--- src/rtl/mem_port_arbiter.sv ---
// Two-port arbiter in front of a single-port memory bus.
// Port 0 = instruction fetch, port 1 = data/DMA. One transaction in flight at a
// time: IDLE -> ISSUE -> (write: IDLE) | (read: WAIT -> RESP -> IDLE).
module mem_port_arbiter #(
    parameter int ADDR_W     = 16,
    parameter int DATA_W     = 16,
    parameter int RD_LATENCY = 1,   // 1..7
    parameter int FIXED_PRIO = 0    // 1: port 0 wins ties
) (
    input  logic              clk,
    input  logic              reset,
    input  logic [1:0]        i_req,
    input  logic [1:0]        i_we,
    input  logic [ADDR_W-1:0] i_addr0,
    input  logic [ADDR_W-1:0] i_addr1,
    input  logic [DATA_W-1:0] i_wrdata0,
    input  logic [DATA_W-1:0] i_wrdata1,
    output logic [1:0]        o_gnt,
    output logic [1:0]        o_rvalid,
    output logic [DATA_W-1:0] o_rdata,
    output logic              o_busy,
    output logic [ADDR_W-1:0] o_mem_addr,
    output logic              o_mem_rd,
    output logic              o_mem_wr,
    output logic [DATA_W-1:0] o_mem_wrdata,
    input  logic [DATA_W-1:0] i_mem_rddata
);

    localparam logic [2:0] LAT = 3'(RD_LATENCY);

    typedef enum logic [1:0] {
        S_IDLE  = 2'd0,
        S_ISSUE = 2'd1,
        S_WAIT  = 2'd2,
        S_RESP  = 2'd3
    } state_t;

    typedef struct packed {
        logic              we;
        logic [ADDR_W-1:0] addr;
        logic [DATA_W-1:0] wrdata;
    } req_t;

    state_t            state, state_nxt;
    req_t              req_in [2];
    req_t              req_q;
    logic              win_nxt;
    logic              win_q;
    logic              last_q;   // port that won most recently (round-robin)
    logic [2:0]        cnt_q;    // read wait counter, saturating
    logic [DATA_W-1:0] rdata_q;

    assign req_in[0] = '{we: i_we[0], addr: i_addr0, wrdata: i_wrdata0};
    assign req_in[1] = '{we: i_we[1], addr: i_addr1, wrdata: i_wrdata1};

    // Winner selection: single requester always wins; ties by priority mode.
    always_comb begin
        win_nxt = 1'b0;
        case (i_req)
            2'b01:   win_nxt = 1'b0;
            2'b10:   win_nxt = 1'b1;
            2'b11:   win_nxt = (FIXED_PRIO != 0) ? 1'b0 : ~last_q;
            default: win_nxt = 1'b0;
        endcase
    end

    // State register.
    always_ff @(posedge clk) begin
        if (reset) state <= S_IDLE;
        else       state <= state_nxt;
    end

    // Next-state logic.
    always_comb begin
        state_nxt = state;
        case (state)
            S_IDLE:  if (|i_req) state_nxt = S_ISSUE;
            S_ISSUE: state_nxt = req_q.we ? S_IDLE : S_WAIT;
            S_WAIT:  if (cnt_q == LAT) state_nxt = S_RESP;
            S_RESP:  state_nxt = S_IDLE;
            default: state_nxt = S_IDLE;
        endcase
    end

    // Request latch, round-robin pointer, wait counter and read-data capture.
    always_ff @(posedge clk) begin
        if (reset) begin
            req_q   <= '0;
            win_q   <= 1'b0;
            last_q  <= 1'b1;
            cnt_q   <= 3'd0;
            rdata_q <= '0;
        end else begin
            if (state == S_IDLE && (|i_req)) begin
                // Latched copy is used from here on, even if the request drops.
                req_q <= req_in[win_nxt];
                win_q <= win_nxt;
                if (FIXED_PRIO == 0) last_q <= win_nxt;
            end
            case (state)
                S_ISSUE: cnt_q <= 3'd1;
                S_WAIT: begin
                    if (cnt_q != 3'd7) cnt_q <= cnt_q + 3'd1;
                    if (cnt_q == LAT)  rdata_q <= i_mem_rddata;
                end
                default: ;
            endcase
        end
    end

    // Outputs decoded from state; memory bus is quiet outside ISSUE.
    always_comb begin
        o_gnt        = 2'b00;
        o_rvalid     = 2'b00;
        o_mem_addr   = '0;
        o_mem_wrdata = '0;
        o_mem_rd     = 1'b0;
        o_mem_wr     = 1'b0;
        case (state)
            S_ISSUE: begin
                o_gnt[win_q] = 1'b1;
                o_mem_addr   = req_q.addr;
                o_mem_wrdata = req_q.wrdata;
                o_mem_rd     = ~req_q.we;
                o_mem_wr     = req_q.we;
            end
            S_RESP:  o_rvalid[win_q] = 1'b1;
            default: ;
        endcase
    end

    assign o_busy  = (state != S_IDLE);
    assign o_rdata = rdata_q;

endmodule

--- config.mk ---
export PLATFORM = asap7
export DESIGN_NAME = mem_port_arbiter
export DESIGN_NICKNAME = d
export VERILOG_FILES = /design/src/rtl/mem_port_arbiter.sv
export SDC_FILE = /design/constraint.sdc
export NUM_CORES = 1
export LEC_CHECK = 0
export BUFFER_PORTS_ARGS = -buffer_cell BUFx2_ASAP7_75t_R
export CAP_MARGIN = 25
export CORE_MARGIN = 1
export CORE_UTILIZATION = 49
export CORNER = TC
export CTS_CLUSTER_DIAMETER = 5
export DETAILED_ROUTE_END_ITERATION = 12
export PLACE_DENSITY = 0.81
export RECOVER_POWER = 25
export SYNTH_ARGS = -nofsm -noshare
export SYNTH_HDL_FRONTEND = slang
export SYNTH_SLANG_ARGS = --single-unit
--- constraint.sdc ---
# times in ps, capacitances in fF
create_clock -name clk -period 280 [get_ports clk]
set_input_delay 84 -clock clk [delete_from_list [all_inputs] [get_ports clk]]
set_output_delay 84 -clock clk [all_outputs]
set_load 2 [all_outputs]
# Yosys cells after proc, flatten, opt, wreduce, memory -nomap -nowiden
# Cells that the tools add are included.
[totals]
inputBits = 86
out_inout_bits = 55
ff_bits = 56
word_cells = 52
[classes]
bitwise_logic = 3
n_eq_ne = 10
n_mux = 18
magnitude_cmp = 3
n_reduce_logical = 9
addsub = 1
[ops]
columns = ["cell", "n"]
rows = [
  ["2-to-1 mux 33 bit", 3],
  ["2-to-1 mux 16 bit", 2],
  ["2-to-1 mux 2 bit", 5],
  ["== test 2 bit, second input constant", 4],
  ["case mux 2 bit (4 select lines)", 1],
  ["case mux 3 bit (2 select lines)", 1],
  ["AND reduction 2 bit", 3],
  ["inequality test 2 bit, second input constant", 2],
  ["nonzero test 2 bit", 2],
  ["adder 3 x 1 -> 3 bit, second input constant", 1],
  ["== test 3 x 1 -> 1 bit, second input constant", 1],
  ["2-to-1 mux 1 bit", 3],
  ["2-to-1 mux 3 bit", 1],
  ["inequality test 3 bit, second input constant", 1],
  ["== test 2 x 1 -> 1 bit, second input constant", 1],
  [">= comparator 2 bit, second input constant", 1],
  ["logical AND 1 bit", 2],
  ["zero test 2 bit", 1],
  ["< comparator 1 x 2 -> 1 bit, second input constant", 1],
  ["inequality test 2 x 1 -> 1 bit, second input constant", 1],
  ["NOT 1 bit", 2],
  ["NOT 1 -> 2 bit", 1],
  ["case mux 1 bit (2 select lines)", 1],
  ["OR reduction 2 bit", 1],
  ["2 further kinds", 2],
]

# Depth between registers and ports, before layout
# Gate-level depths: netlist of run 1.
[depth]
word_depth = 6
ltp_mapped = 7
ltp_nobuf = 4

# Worst setup path after synthesis of run 1
# OpenSTA, ideal clock, no wires.
[synth_timing]
kind = "register -> output"
start = "reg state[1]"
end = "out o_mem_addr[10]"
stages_incl_launch_ff = 5
slack_ps = 4.7
t_required_ps = 196.0
path_buffers = 2
arrival_time_ps = 191.3
path_cell_list = "DFFHQNx1 BUFx2 NAND2x1 BUFx2 NOR2x1"
[synth_between]
elab_chain_len = 2
[synth_rtl]
columns = ["item", "line", "source"]
rows = [
  ["start, declared", "44", "state_t state, state_nxt;"],
  ["start signal, assigned", "70", "else state <= state_nxt;"],
  ["== test 2 x 1 -> 1 bit", "119", "case (state)"],
  ["2-to-1 mux 16 bit", "119", ""],
  ["end, declared", "22", "output logic [ADDR_W-1:0] o_mem_addr,"],
]
# No other way between the ends.

# Worst setup path in the final report of run 1
[layout_timing]
start = "reg state[0]"
end = "out o_mem_addr[8]"
# The elaborated chain is that of the path after synthesis.

==> reports/metrics.cfg, run 1 <==
[routing]
vias = 3456
wl_per_cell_um = 1.78
drc = 0
drtAntennaViolNets = 0
wirelength_um = 987
viasPerCell = 6.24
first_iter_violations = 106
drt-pass1-iter-count = 4

[yosys]
yosys.area_share.adder = 0
synth_compound_area_frac = 0.233
ys_warn_count = 1
syn_area_sq_um = 42.4
synth_cell_types = 24
syn_area_per_cell_sq_um = 0.125
synth_xor_area_frac = 0
synth_cells = 340
synth_comb_area_leader = simple AND/OR/NAND/NOR gates
ys_seq_elements = 56
synth-seq-area-share = 0.385
synth_nets = 426
synthSimpleGateAreaFrac = 0.287

[status]
violations = negative setup slack
status = finished with violations

[timing]
setup_viol = 48
final.min_clock_period_ps = 324
worstMarginPinSlew_ps = 63.9
finalWorstSetupSlack_ps = -44.1
relSlewSlack = 0.800
finClkSkew_ps = 7.03
final-hold-violation-count = 0
rsz0062_at_grt = true
min_period_over_period = 1.16
fin_setup_tns_ps = -1602
fmax_mhz = 3090
drv_slew = 0

[cts]
clk_pin_slew_ps = 50
cts_buffers = 5
cts_sinks = 56
cts_max_path_buffers = 2
root_buffer = BUFx2
postCtsHoldBufs = 0
cts_tree = done
clk_latency_ps = 59
h-tree-depth = 2

[worst_setup_path]
max_stage_delay_ps = 75
crit_chain = INVx5 > NAND2x2 > BUFx4f > NOR2x1 > BUFx2
path_max_fanout = 6
path_class = flop to output pin
worstPathArrival_ps = 240
end_kind = output pin
slowest_stage = DFFHQNx1
start_kind = flop
cp.required_ps = 196

[final_layout]
n_antenna_cell = 0
final_common_cell = BUFx2
finalNonFillerCells = 554
seqCellArea_sq_um = 16.3
nets = 571
fillers = 440
drive_gt1_frac = 0.584
mostFrequentLayoutCells = BUFx2 (115), DFFHQNx1 (56), NAND2x1 (48), OA211x2 (48), AND2x2 (36)
area_growth_syn_to_layout_pct = 35.7
multi_input_area_sq_um = 22.8

[place]
place_inst = 534
port_buffers = 140
hpwl_um = 708
place.gp.congestion = 0.556

[floorplan]
core_sq_um = 84.8
die_x_um = 11.3
die_h_um = 11.3
design.die.area_sq_um = 128
pin_count = 141
row_count = 34
start_util = 0.500

[grt]
first_global_vias = 3436
gr-usage-all-layers = 0.0925
overflow = 0
grt_max_degree = 54
grt_pass1_wl_um = 1520

[power_and_ir_drop]
pwr_density_cell_mw_per_mm2 = 11400
peakVddDrop_uv = 3370
leakagePower_nw = 55.6

[flow_run]
maxCapViolations = 0

[worst_hold_path]
hp-class = primary input to flop

==> final timing paths <==
| kind | startpoint | end | slack, ps | depth (start not counted) |
|---|---|---|---|---|
| setup / recovery | state[0] | o_mem_addr[8] | -44 | 5 |
| setup reg to reg | state[1] | o_rdata[10] | -5 | 7 |
| hold / removal | reset | cnt_q[0] | 33 | 2 |
| hold reg to reg | o_rdata[2] | o_rdata[2] | 82 | 2 |
==> timing repair <==
item,4_1_cts,5_1_grt
gates resized for setup,40,33
cloned,4,0
pin swaps,1,3
setup buffers,3,5
endpoints found under the setup margin,39,39
==> cell usage after synthesis, drive strengths merged <==
| library cell | n | area [sq um] |
|---|---|---|
| AND2 | 37 | 3.30 |
| AND3 | 7 | 0.612 |
| AND4 | 1 | 0.117 |
| AO21 | 35 | 3.06 |
| AO32 | 1 | 0.117 |
| AOI211 | 1 | 0.175 |
| BUF | 27 | 2.83 |
| DFFHQN | 56 | 16.3 |
| INV | 26 | 1.20 |
| NAND2 | 50 | 4.43 |
| NOR2 | 37 | 3.24 |
| OA21 | 8 | 0.816 |
| OA211 | 48 | 5.60 |
| OAI21 | 1 | 0.117 |
| OR2 | 1 | 0.0875 |
| OR3 | 2 | 0.175 |
| OR4 | 1 | 0.102 |
| OR5 | 1 | 0.117 |
==> state kept, by name (all words and copies together), names as in the netlist <==
register and cells:
cnt_q 3, last_q 1, o_rdata 16, req_q 33
state 2, win_q 1
==> cell type report <==
type / instances / area share
Multi-Input combinational cell: 231 / 0.395
Tap cell: 68 / 0.0344
Sequential cell: 56 / 0.284
Inverter: 26 / 0.0218
Timing Repair Buffer: 165 / 0.249
Clock buffer: 8 / 0.0155
==> cell families after synthesis <==
group                  count (synthesis)
and+or+nand+nor                      137
AOI/OAI and AO/OA                     94
DFF                                   56
buffers and inverters                 53
==> per-layer routing <==
| metal | routed length [um] | vias up | track usage |
|---|---|---|---|
| M6 | 0 | 0 | 0 |
| M3 | 440 | 220 | 0.174 |
| M7 | 0 | - | 0 |
| M4 | 104 | 93 | 0.0397 |
| M2 | 342 | 1724 | 0.191 |
| M1 | - | 1417 | - |
| M5 | 99 | 2 | 0.0519 |
==> critical path, delay by kind of cell (launching register included) <==
family | cells | cell delay [ps]
buffers and inverters | 3 | 67
DFF | 1 | 75
and+or+nand+nor | 2 | 36
==> stage by stage <==
stage / hold slack (ps) / area, sq um / worst slack (ps) / total power, mW / utilization
final: 33.3 / 57.6 / -44.1 / 0.657 / 0.679
after global routing: 30.4 / 57.6 / -56.3 / 0.677 / 0.679
after CTS: 30.1 / 55.7 / -46.4 / 0.643 / 0.657
after detailed placement: 82.4 / 53.3 / 17.6 / 0.509 / 0.629
after global placement: 82.2 / 53.3 / 20.2 / 0.507 / 0.629
after floorplan: 74.0 / 42.4 / 4.68 / 0.468 / -
==> report_power, final <==
group,switching (mW),leakage (nW),internal (mW)
combinational,0.100,42.0,0.127
sequential,0.0255,12.6,0.275
clock,0.0737,1.09,0.0548
(Power assumes the default switching activity.)
==> run 2, diff against run 1 <==
--- a/config.mk
+++ b/config.mk
@@ -8,12 +8,13 @@
 export BUFFER_PORTS_ARGS = -buffer_cell BUFx2_ASAP7_75t_R
 export CAP_MARGIN = 25
 export CORE_MARGIN = 1
-export CORE_UTILIZATION = 49
+export CORE_UTILIZATION = 53
 export CORNER = TC
 export CTS_CLUSTER_DIAMETER = 5
 export DETAILED_ROUTE_END_ITERATION = 12
-export PLACE_DENSITY = 0.81
+export PLACE_DENSITY = 0.87
 export RECOVER_POWER = 25
 export SYNTH_ARGS = -nofsm -noshare
 export SYNTH_HDL_FRONTEND = slang
 export SYNTH_SLANG_ARGS = --single-unit
+export TNS_END_PERCENT = 1
==> constraint.sdc (replaced) <==
# times in ps, capacitances in fF
create_clock -name clk -period 420 [get_ports clk]
set_input_delay 126 -clock clk [delete_from_list [all_inputs] [get_ports clk]]
set_output_delay 126 -clock clk [all_outputs]
set_load 2 [all_outputs]
==> reports/metrics.cfg, run 2 (same netlist as run 1, synthesis figures left out) <==
[grt]
first_global_vias = 3294
gr-usage-all-layers = 0.0932
grt_pass1_wl_um = 1470
grt_max_degree = 35
overflow = 0

[routing]
dr_wl_m4_um = 101
drtAntennaViolNets = 0
wl_per_cell_um = 1.73
viasPerCell = 6.27
vias = 3363
drc = 0
drt-pass1-iter-count = 3
first_iter_violations = 78
dr_wl_m3_um = 431
m2_length_um = 322
wirelength_um = 928

[floorplan]
row_count = 32
pin_count = 141
design.die.area_sq_um = 120
core_sq_um = 77.0
start_util = 0.551
die_x_um = 10.9
die_h_um = 10.9

[final_layout]
final_common_cell = BUFx2
multi_input_area_sq_um = 22.1
mostFrequentLayoutCells = BUFx2 (146), DFFHQNx1 (54), NAND2x1 (49)
n_antenna_cell = 0
drive_gt1_frac = 0.547
area_growth_syn_to_layout_pct = 27.1
seqCellArea_sq_um = 16.4
nets = 557
top_register = req_q
fillers = 445
largest_reg_flops = 33

[worst_setup_path]
slowest_stage = DFFHQNx2
cp.required_ps = 294
path_class = flop to output pin
start_kind = flop
crit_chain = INVx5 > NAND2x1 > BUFx10 > NOR2x1 > BUFx2
max_stage_delay_ps = 86
end_kind = output pin
r2r-end = req_q[9]
rr_worst_depth = 6
reg2reg_slack_ps = 114
path_max_fanout = 33
reg2reg_from = state[0]
worstPathArrival_ps = 270

[place]
place.gp.congestion = 0.548
preCtsSetupSlack_ps = 71.9
hpwl_um = 704
port_buffers = 140

[worst_hold_path]
hp-class = primary input to flop
holdPathEnd = cnt_q[0]
holdCritStartpoint = reset
holdPathStages = 2

[timing]
final.min_clock_period_ps = 396
setup_viol = 0
fin_setup_tns_ps = 0
final-hold-violation-count = 0
relSlewSlack = 0.611
rsz0062_at_grt = false
fmax_mhz = 2520
finClkSkew_ps = 6.29
worstMarginPinSlew_ps = 125
min_period_over_period = 0.944
drv_slew = 0
finalWorstSetupSlack_ps = 23.7

[cts]
postCtsHoldBufs = 0
clk_pin_slew_ps = 51
clk_latency_ps = 60
root_buffer = BUFx2
cts_max_path_buffers = 2
cts_tree = done
cts_buffers = 5
h-tree-depth = 2
cts_sinks = 56

[power_and_ir_drop]
pwr_density_cell_mw_per_mm2 = 7930
leakagePower_nw = 48.1
peakVddDrop_uv = 2720

[flow_run]
maxCapViolations = 0

[status]
status = finished clean

## run 2: cell types whose count changed in the layout (fill, tap and decap cells not counted), moves of 2 or more
cell	delta
BUFx2	+31
BUFx3	-22
BUFx6f	-20
NOR2x1	+11
NOR2x2	-11
BUFx4f	-3
BUFx10	-2
DFFHQNx1	-2
DFFHQNx2	+2
INVx1	+2
## run 2: area by class of cell
type | instances | area share
clock inverter | 1 | 0.00135
multi-input combinational | 231 | 0.409
inverter | 26 | 0.0222
tap | 64 | 0.0346
clock buffer | 7 | 0.0187
sequential | 56 | 0.304
timing repair buffer | 151 | 0.210
## run 2: stage by stage
stage	util	power (mW)	cells	hold WS, ps	area, sq um
floorplan	-	0.312	340	74.0	42.4
global placement	0.682	0.334	525	82.0	52.5
detailed placement	0.682	0.335	525	82.4	52.5
CTS	0.696	0.426	533	72.9	53.6
global route	0.700	0.440	536	72.3	53.9
finish	0.700	0.427	536	73.3	53.9
## run 2: timing repair
item	CTS	global route
gates resized for setup	1	3
endpoints found under the setup margin	29	25
setup buffers	0	3
## run 2: power by group
| part | switching (mW) | internal [mW] |
|---|---|---|
| combinational | 0.0595 | 0.0698 |
| clock | 0.0504 | 0.0468 |
| sequential | 0.0167 | 0.184 |
## run 2: worst max-delay path, delay by kind of cell, from the launching register on
kind	cells	cell delay, ps
flip-flops	1	86
buffers and inverters	3	80
AND/OR/NAND/NOR	2	34
## run 2: worst max path at each step
| stage | startpoint | endpoint | slack [ps] | cells past startpoint |
|---|---|---|---|---|
| final | state[0] | o_mem_addr[2] | 24 | 5 |
| after global routing | state[0] | o_mem_addr[2] | 10 | 5 |
| after CTS | state[0] | o_mem_addr[13] | 12 | 5 |
| after detailed placement | state[0] | o_mem_addr[13] | 72 | 5 |
| after global placement | i_req[1] | req_q[9] | 77 | 6 |
| after floorplan | state[1] | o_mem_addr[10] | 103 | 4 |
## run 2: per-layer routing
layer,vias up,GRT usage,share of wire
M7,-,0,0
M6,0,0,0
M5,0,0.0483,0.078
M4,82,0.0409,0.11
M3,233,0.180,0.46
M2,1659,0.189,0.35
M1,1389,-,-
==> run 3, diff against run 2 <==
--- a/config.mk
+++ b/config.mk
@@ -5,10 +5,10 @@
 export SDC_FILE = /design/constraint.sdc
 export NUM_CORES = 1
 export LEC_CHECK = 0
+export ABC_AREA = 1
 export BUFFER_PORTS_ARGS = -buffer_cell BUFx2_ASAP7_75t_R
 export CAP_MARGIN = 25
-export CORE_MARGIN = 1
-export CORE_UTILIZATION = 53
+export CORE_UTILIZATION = 55
 export CORNER = TC
 export CTS_CLUSTER_DIAMETER = 5
 export DETAILED_ROUTE_END_ITERATION = 12
==> reports/metrics.cfg, run 3 <==
[status]
status = finished clean

[worst_setup_path]
path_max_fanout = 39
reg2reg_from = state[1]
r2r-end = req_q[19]
worstPathArrival_ps = 265
crit_chain = INVx3 > AND3x1 > BUFx2
rr_worst_depth = 6
max_stage_delay_ps = 80
start_kind = flop
path_class = flop to output pin
slowest_stage = DFFHQNx1
startpoint = state[0]
end_kind = output pin
reg2reg_slack_ps = 74
cp.required_ps = 294

[timing]
setup_viol = 0
final-hold-violation-count = 0
finalHoldWorstSlack_ps = 61.6
rsz0062_at_grt = false
finClkSkew_ps = 4.74
drv_slew = 0
fin_setup_tns_ps = 0
final.min_clock_period_ps = 391
worstMarginPinSlew_ps = 196
relSlewSlack = 0.388
fmax_mhz = 2560
min_period_over_period = 0.932

[yosys]
synth_ff_type = DFFHQNx1
ys_warn_count = 1
ys_top_cells_by_count = AOI21x1 (86), DFFHQNx1 (56), INVx1 (54)
ys_seq_elements = 56
synth_async_sr_flop_share = 0
synth_nets = 484
synth_cell_types = 24
yosysMostFrequentCell = AOI21x1
synth_cells = 398
yosys.area.top_type = DFFHQNx1
synth-seq-area-share = 0.327
yosys.area.top_type_share = 0.327
syn_area_sq_um = 49.9
netlist_top_cells_area = DFFHQNx1 (33%), AOI21x1 (20%), OAI21x1 (12%)
syn_area_per_cell_sq_um = 0.125

[final_layout]
drive_gt1_frac = 0.318
n_antenna_cell = 0
nets = 607
area_growth_syn_to_layout_pct = 19.6
mostFrequentLayoutCells = BUFx2 (147), AOI21x1 (86), DFFHQNx1 (56)
largest_reg_flops = 33
top_register = req_q
final_common_cell = BUFx2

[floorplan]
core_sq_um = 86.8
design.die.area_sq_um = 133
pin_count = 141
die_x_um = 11.5
start_util = 0.575
row_count = 34
die_h_um = 11.5

[power_and_ir_drop]
p_seq_frac = 0.464
leakagePower_nw = 48.5
clock_power_share = 0.140
pwr-share-comb = 0.396
peakVddDrop_uv = 2220
pwr_density_cell_mw_per_mm2 = 6890
p_sw_frac = 0.388
p_sw_mw = 0.159
internal_power_mw = 0.251

[grt]
grtUsagem2 = 0.190
grt_max_degree = 40
top_usage_layer = M2
overflow = 0
use_m4 = 0.0490
use_m3 = 0.189
first_global_vias = 3870
gr-usage-all-layers = 0.0959
grt_pass1_wl_um = 1710

[routing]
drc = 0
wl_per_cell_um = 1.78
viasPerCell = 6.48
first_iter_violations = 54
drtAntennaViolNets = 0
wirelength_um = 1050
vias = 3802
drt-pass1-iter-count = 4

[worst_hold_path]
hp-class = flop to flop
holdCritStartpoint = o_rdata[2]
holdPathStages = 3
holdPathEnd = o_rdata[2]

[place]
port_buffers = 140
place.gp.congestion = 0.542
hpwl_um = 806

[cts]
cts_tree = done
clk_pin_slew_ps = 45
clk_latency_ps = 57
cts_max_path_buffers = 2
h-tree-depth = 2
cts_sinks = 56
cts_setup_buffers = 0
root_buffer = BUFx2
cts_buffers = 5

[flow_run]
maxCapViolations = 0

## run 3: cell type report
class / instances / area [sq um]
clock buffer: 5 / 0.365
fill: 496 / 27.1
inverter: 61 / 2.84
multi-input combinational: 249 / 27.2
sequential: 56 / 16.3
tap: 68 / 1.98
timing repair buffer: 148 / 10.9
## run 3: worst max-delay path by stage
stage,end,slack [ps],depth (start not counted)
2_1_floorplan,o_gnt[0],103,4
3_3_place_gp,o_mem_rd,74,3
3_5_place_dp,o_mem_rd,70,3
4_1_cts,o_mem_rd,1,3
5_1_grt,o_mem_rd,17,3
6_report,o_mem_addr[0],29,3
## run 3: cell families (layout without fill, tap and decap cells)
family,after synthesis,after routing,synth area share
AO/OA/AOI/OAI,139,139,0.324
XOR/XNOR,1,1,0.00322
buffers and inverters,93,214,0.125
flip-flops,56,56,0.327
AND/OR/NAND/NOR,109,109,0.221
## run 3: what timing repair did
item	CTS	global route
endpoints found under the hold margin	0	0
gates resized for setup	0	1
hold buffers	0	0
endpoints found under the setup margin	0	38
## run 3: stage by stage
stage	cells	power [mW]	cell area, sq um	setup slack [ps]	util
6_report	587	0.411	59.6	28.7	0.688
5_1_grt	587	0.425	59.6	17.2	0.688
4_1_cts	587	0.414	59.8	0.958	0.690
3_5_place_dp	582	0.362	59.5	70.4	0.685
3_3_place_gp	582	0.360	59.5	74.5	0.685
2_1_floorplan	398	0.338	49.9	103	-
## run 3: worst max-delay path: cells and delay by family, from the launching register on
family / cells / cell delay, ps
and+or+nand+nor: 1 / 42
buffers and inverters: 2 / 81
DFF: 1 / 80
## run 3: power groups by stage
stage / logic (mW) / registers (mW) / clock network (mW)
2_1_floorplan: 0.140 / 0.198 / 0
4_1_cts: 0.165 / 0.191 / 0.0586
6_report: 0.163 / 0.190 / 0.0575
3_3_place_gp: 0.162 / 0.198 / 0
3_5_place_dp: 0.164 / 0.198 / 0
5_1_grt: 0.171 / 0.191 / 0.0623
## run 3: layer usage
metal / vias up / wire length (um)
M3: 256 / 487
M5: 2 / 75
M7: - / 0
M2: 1932 / 352
M4: 74 / 130
M1: 1538 / -
M6: 0 / 0
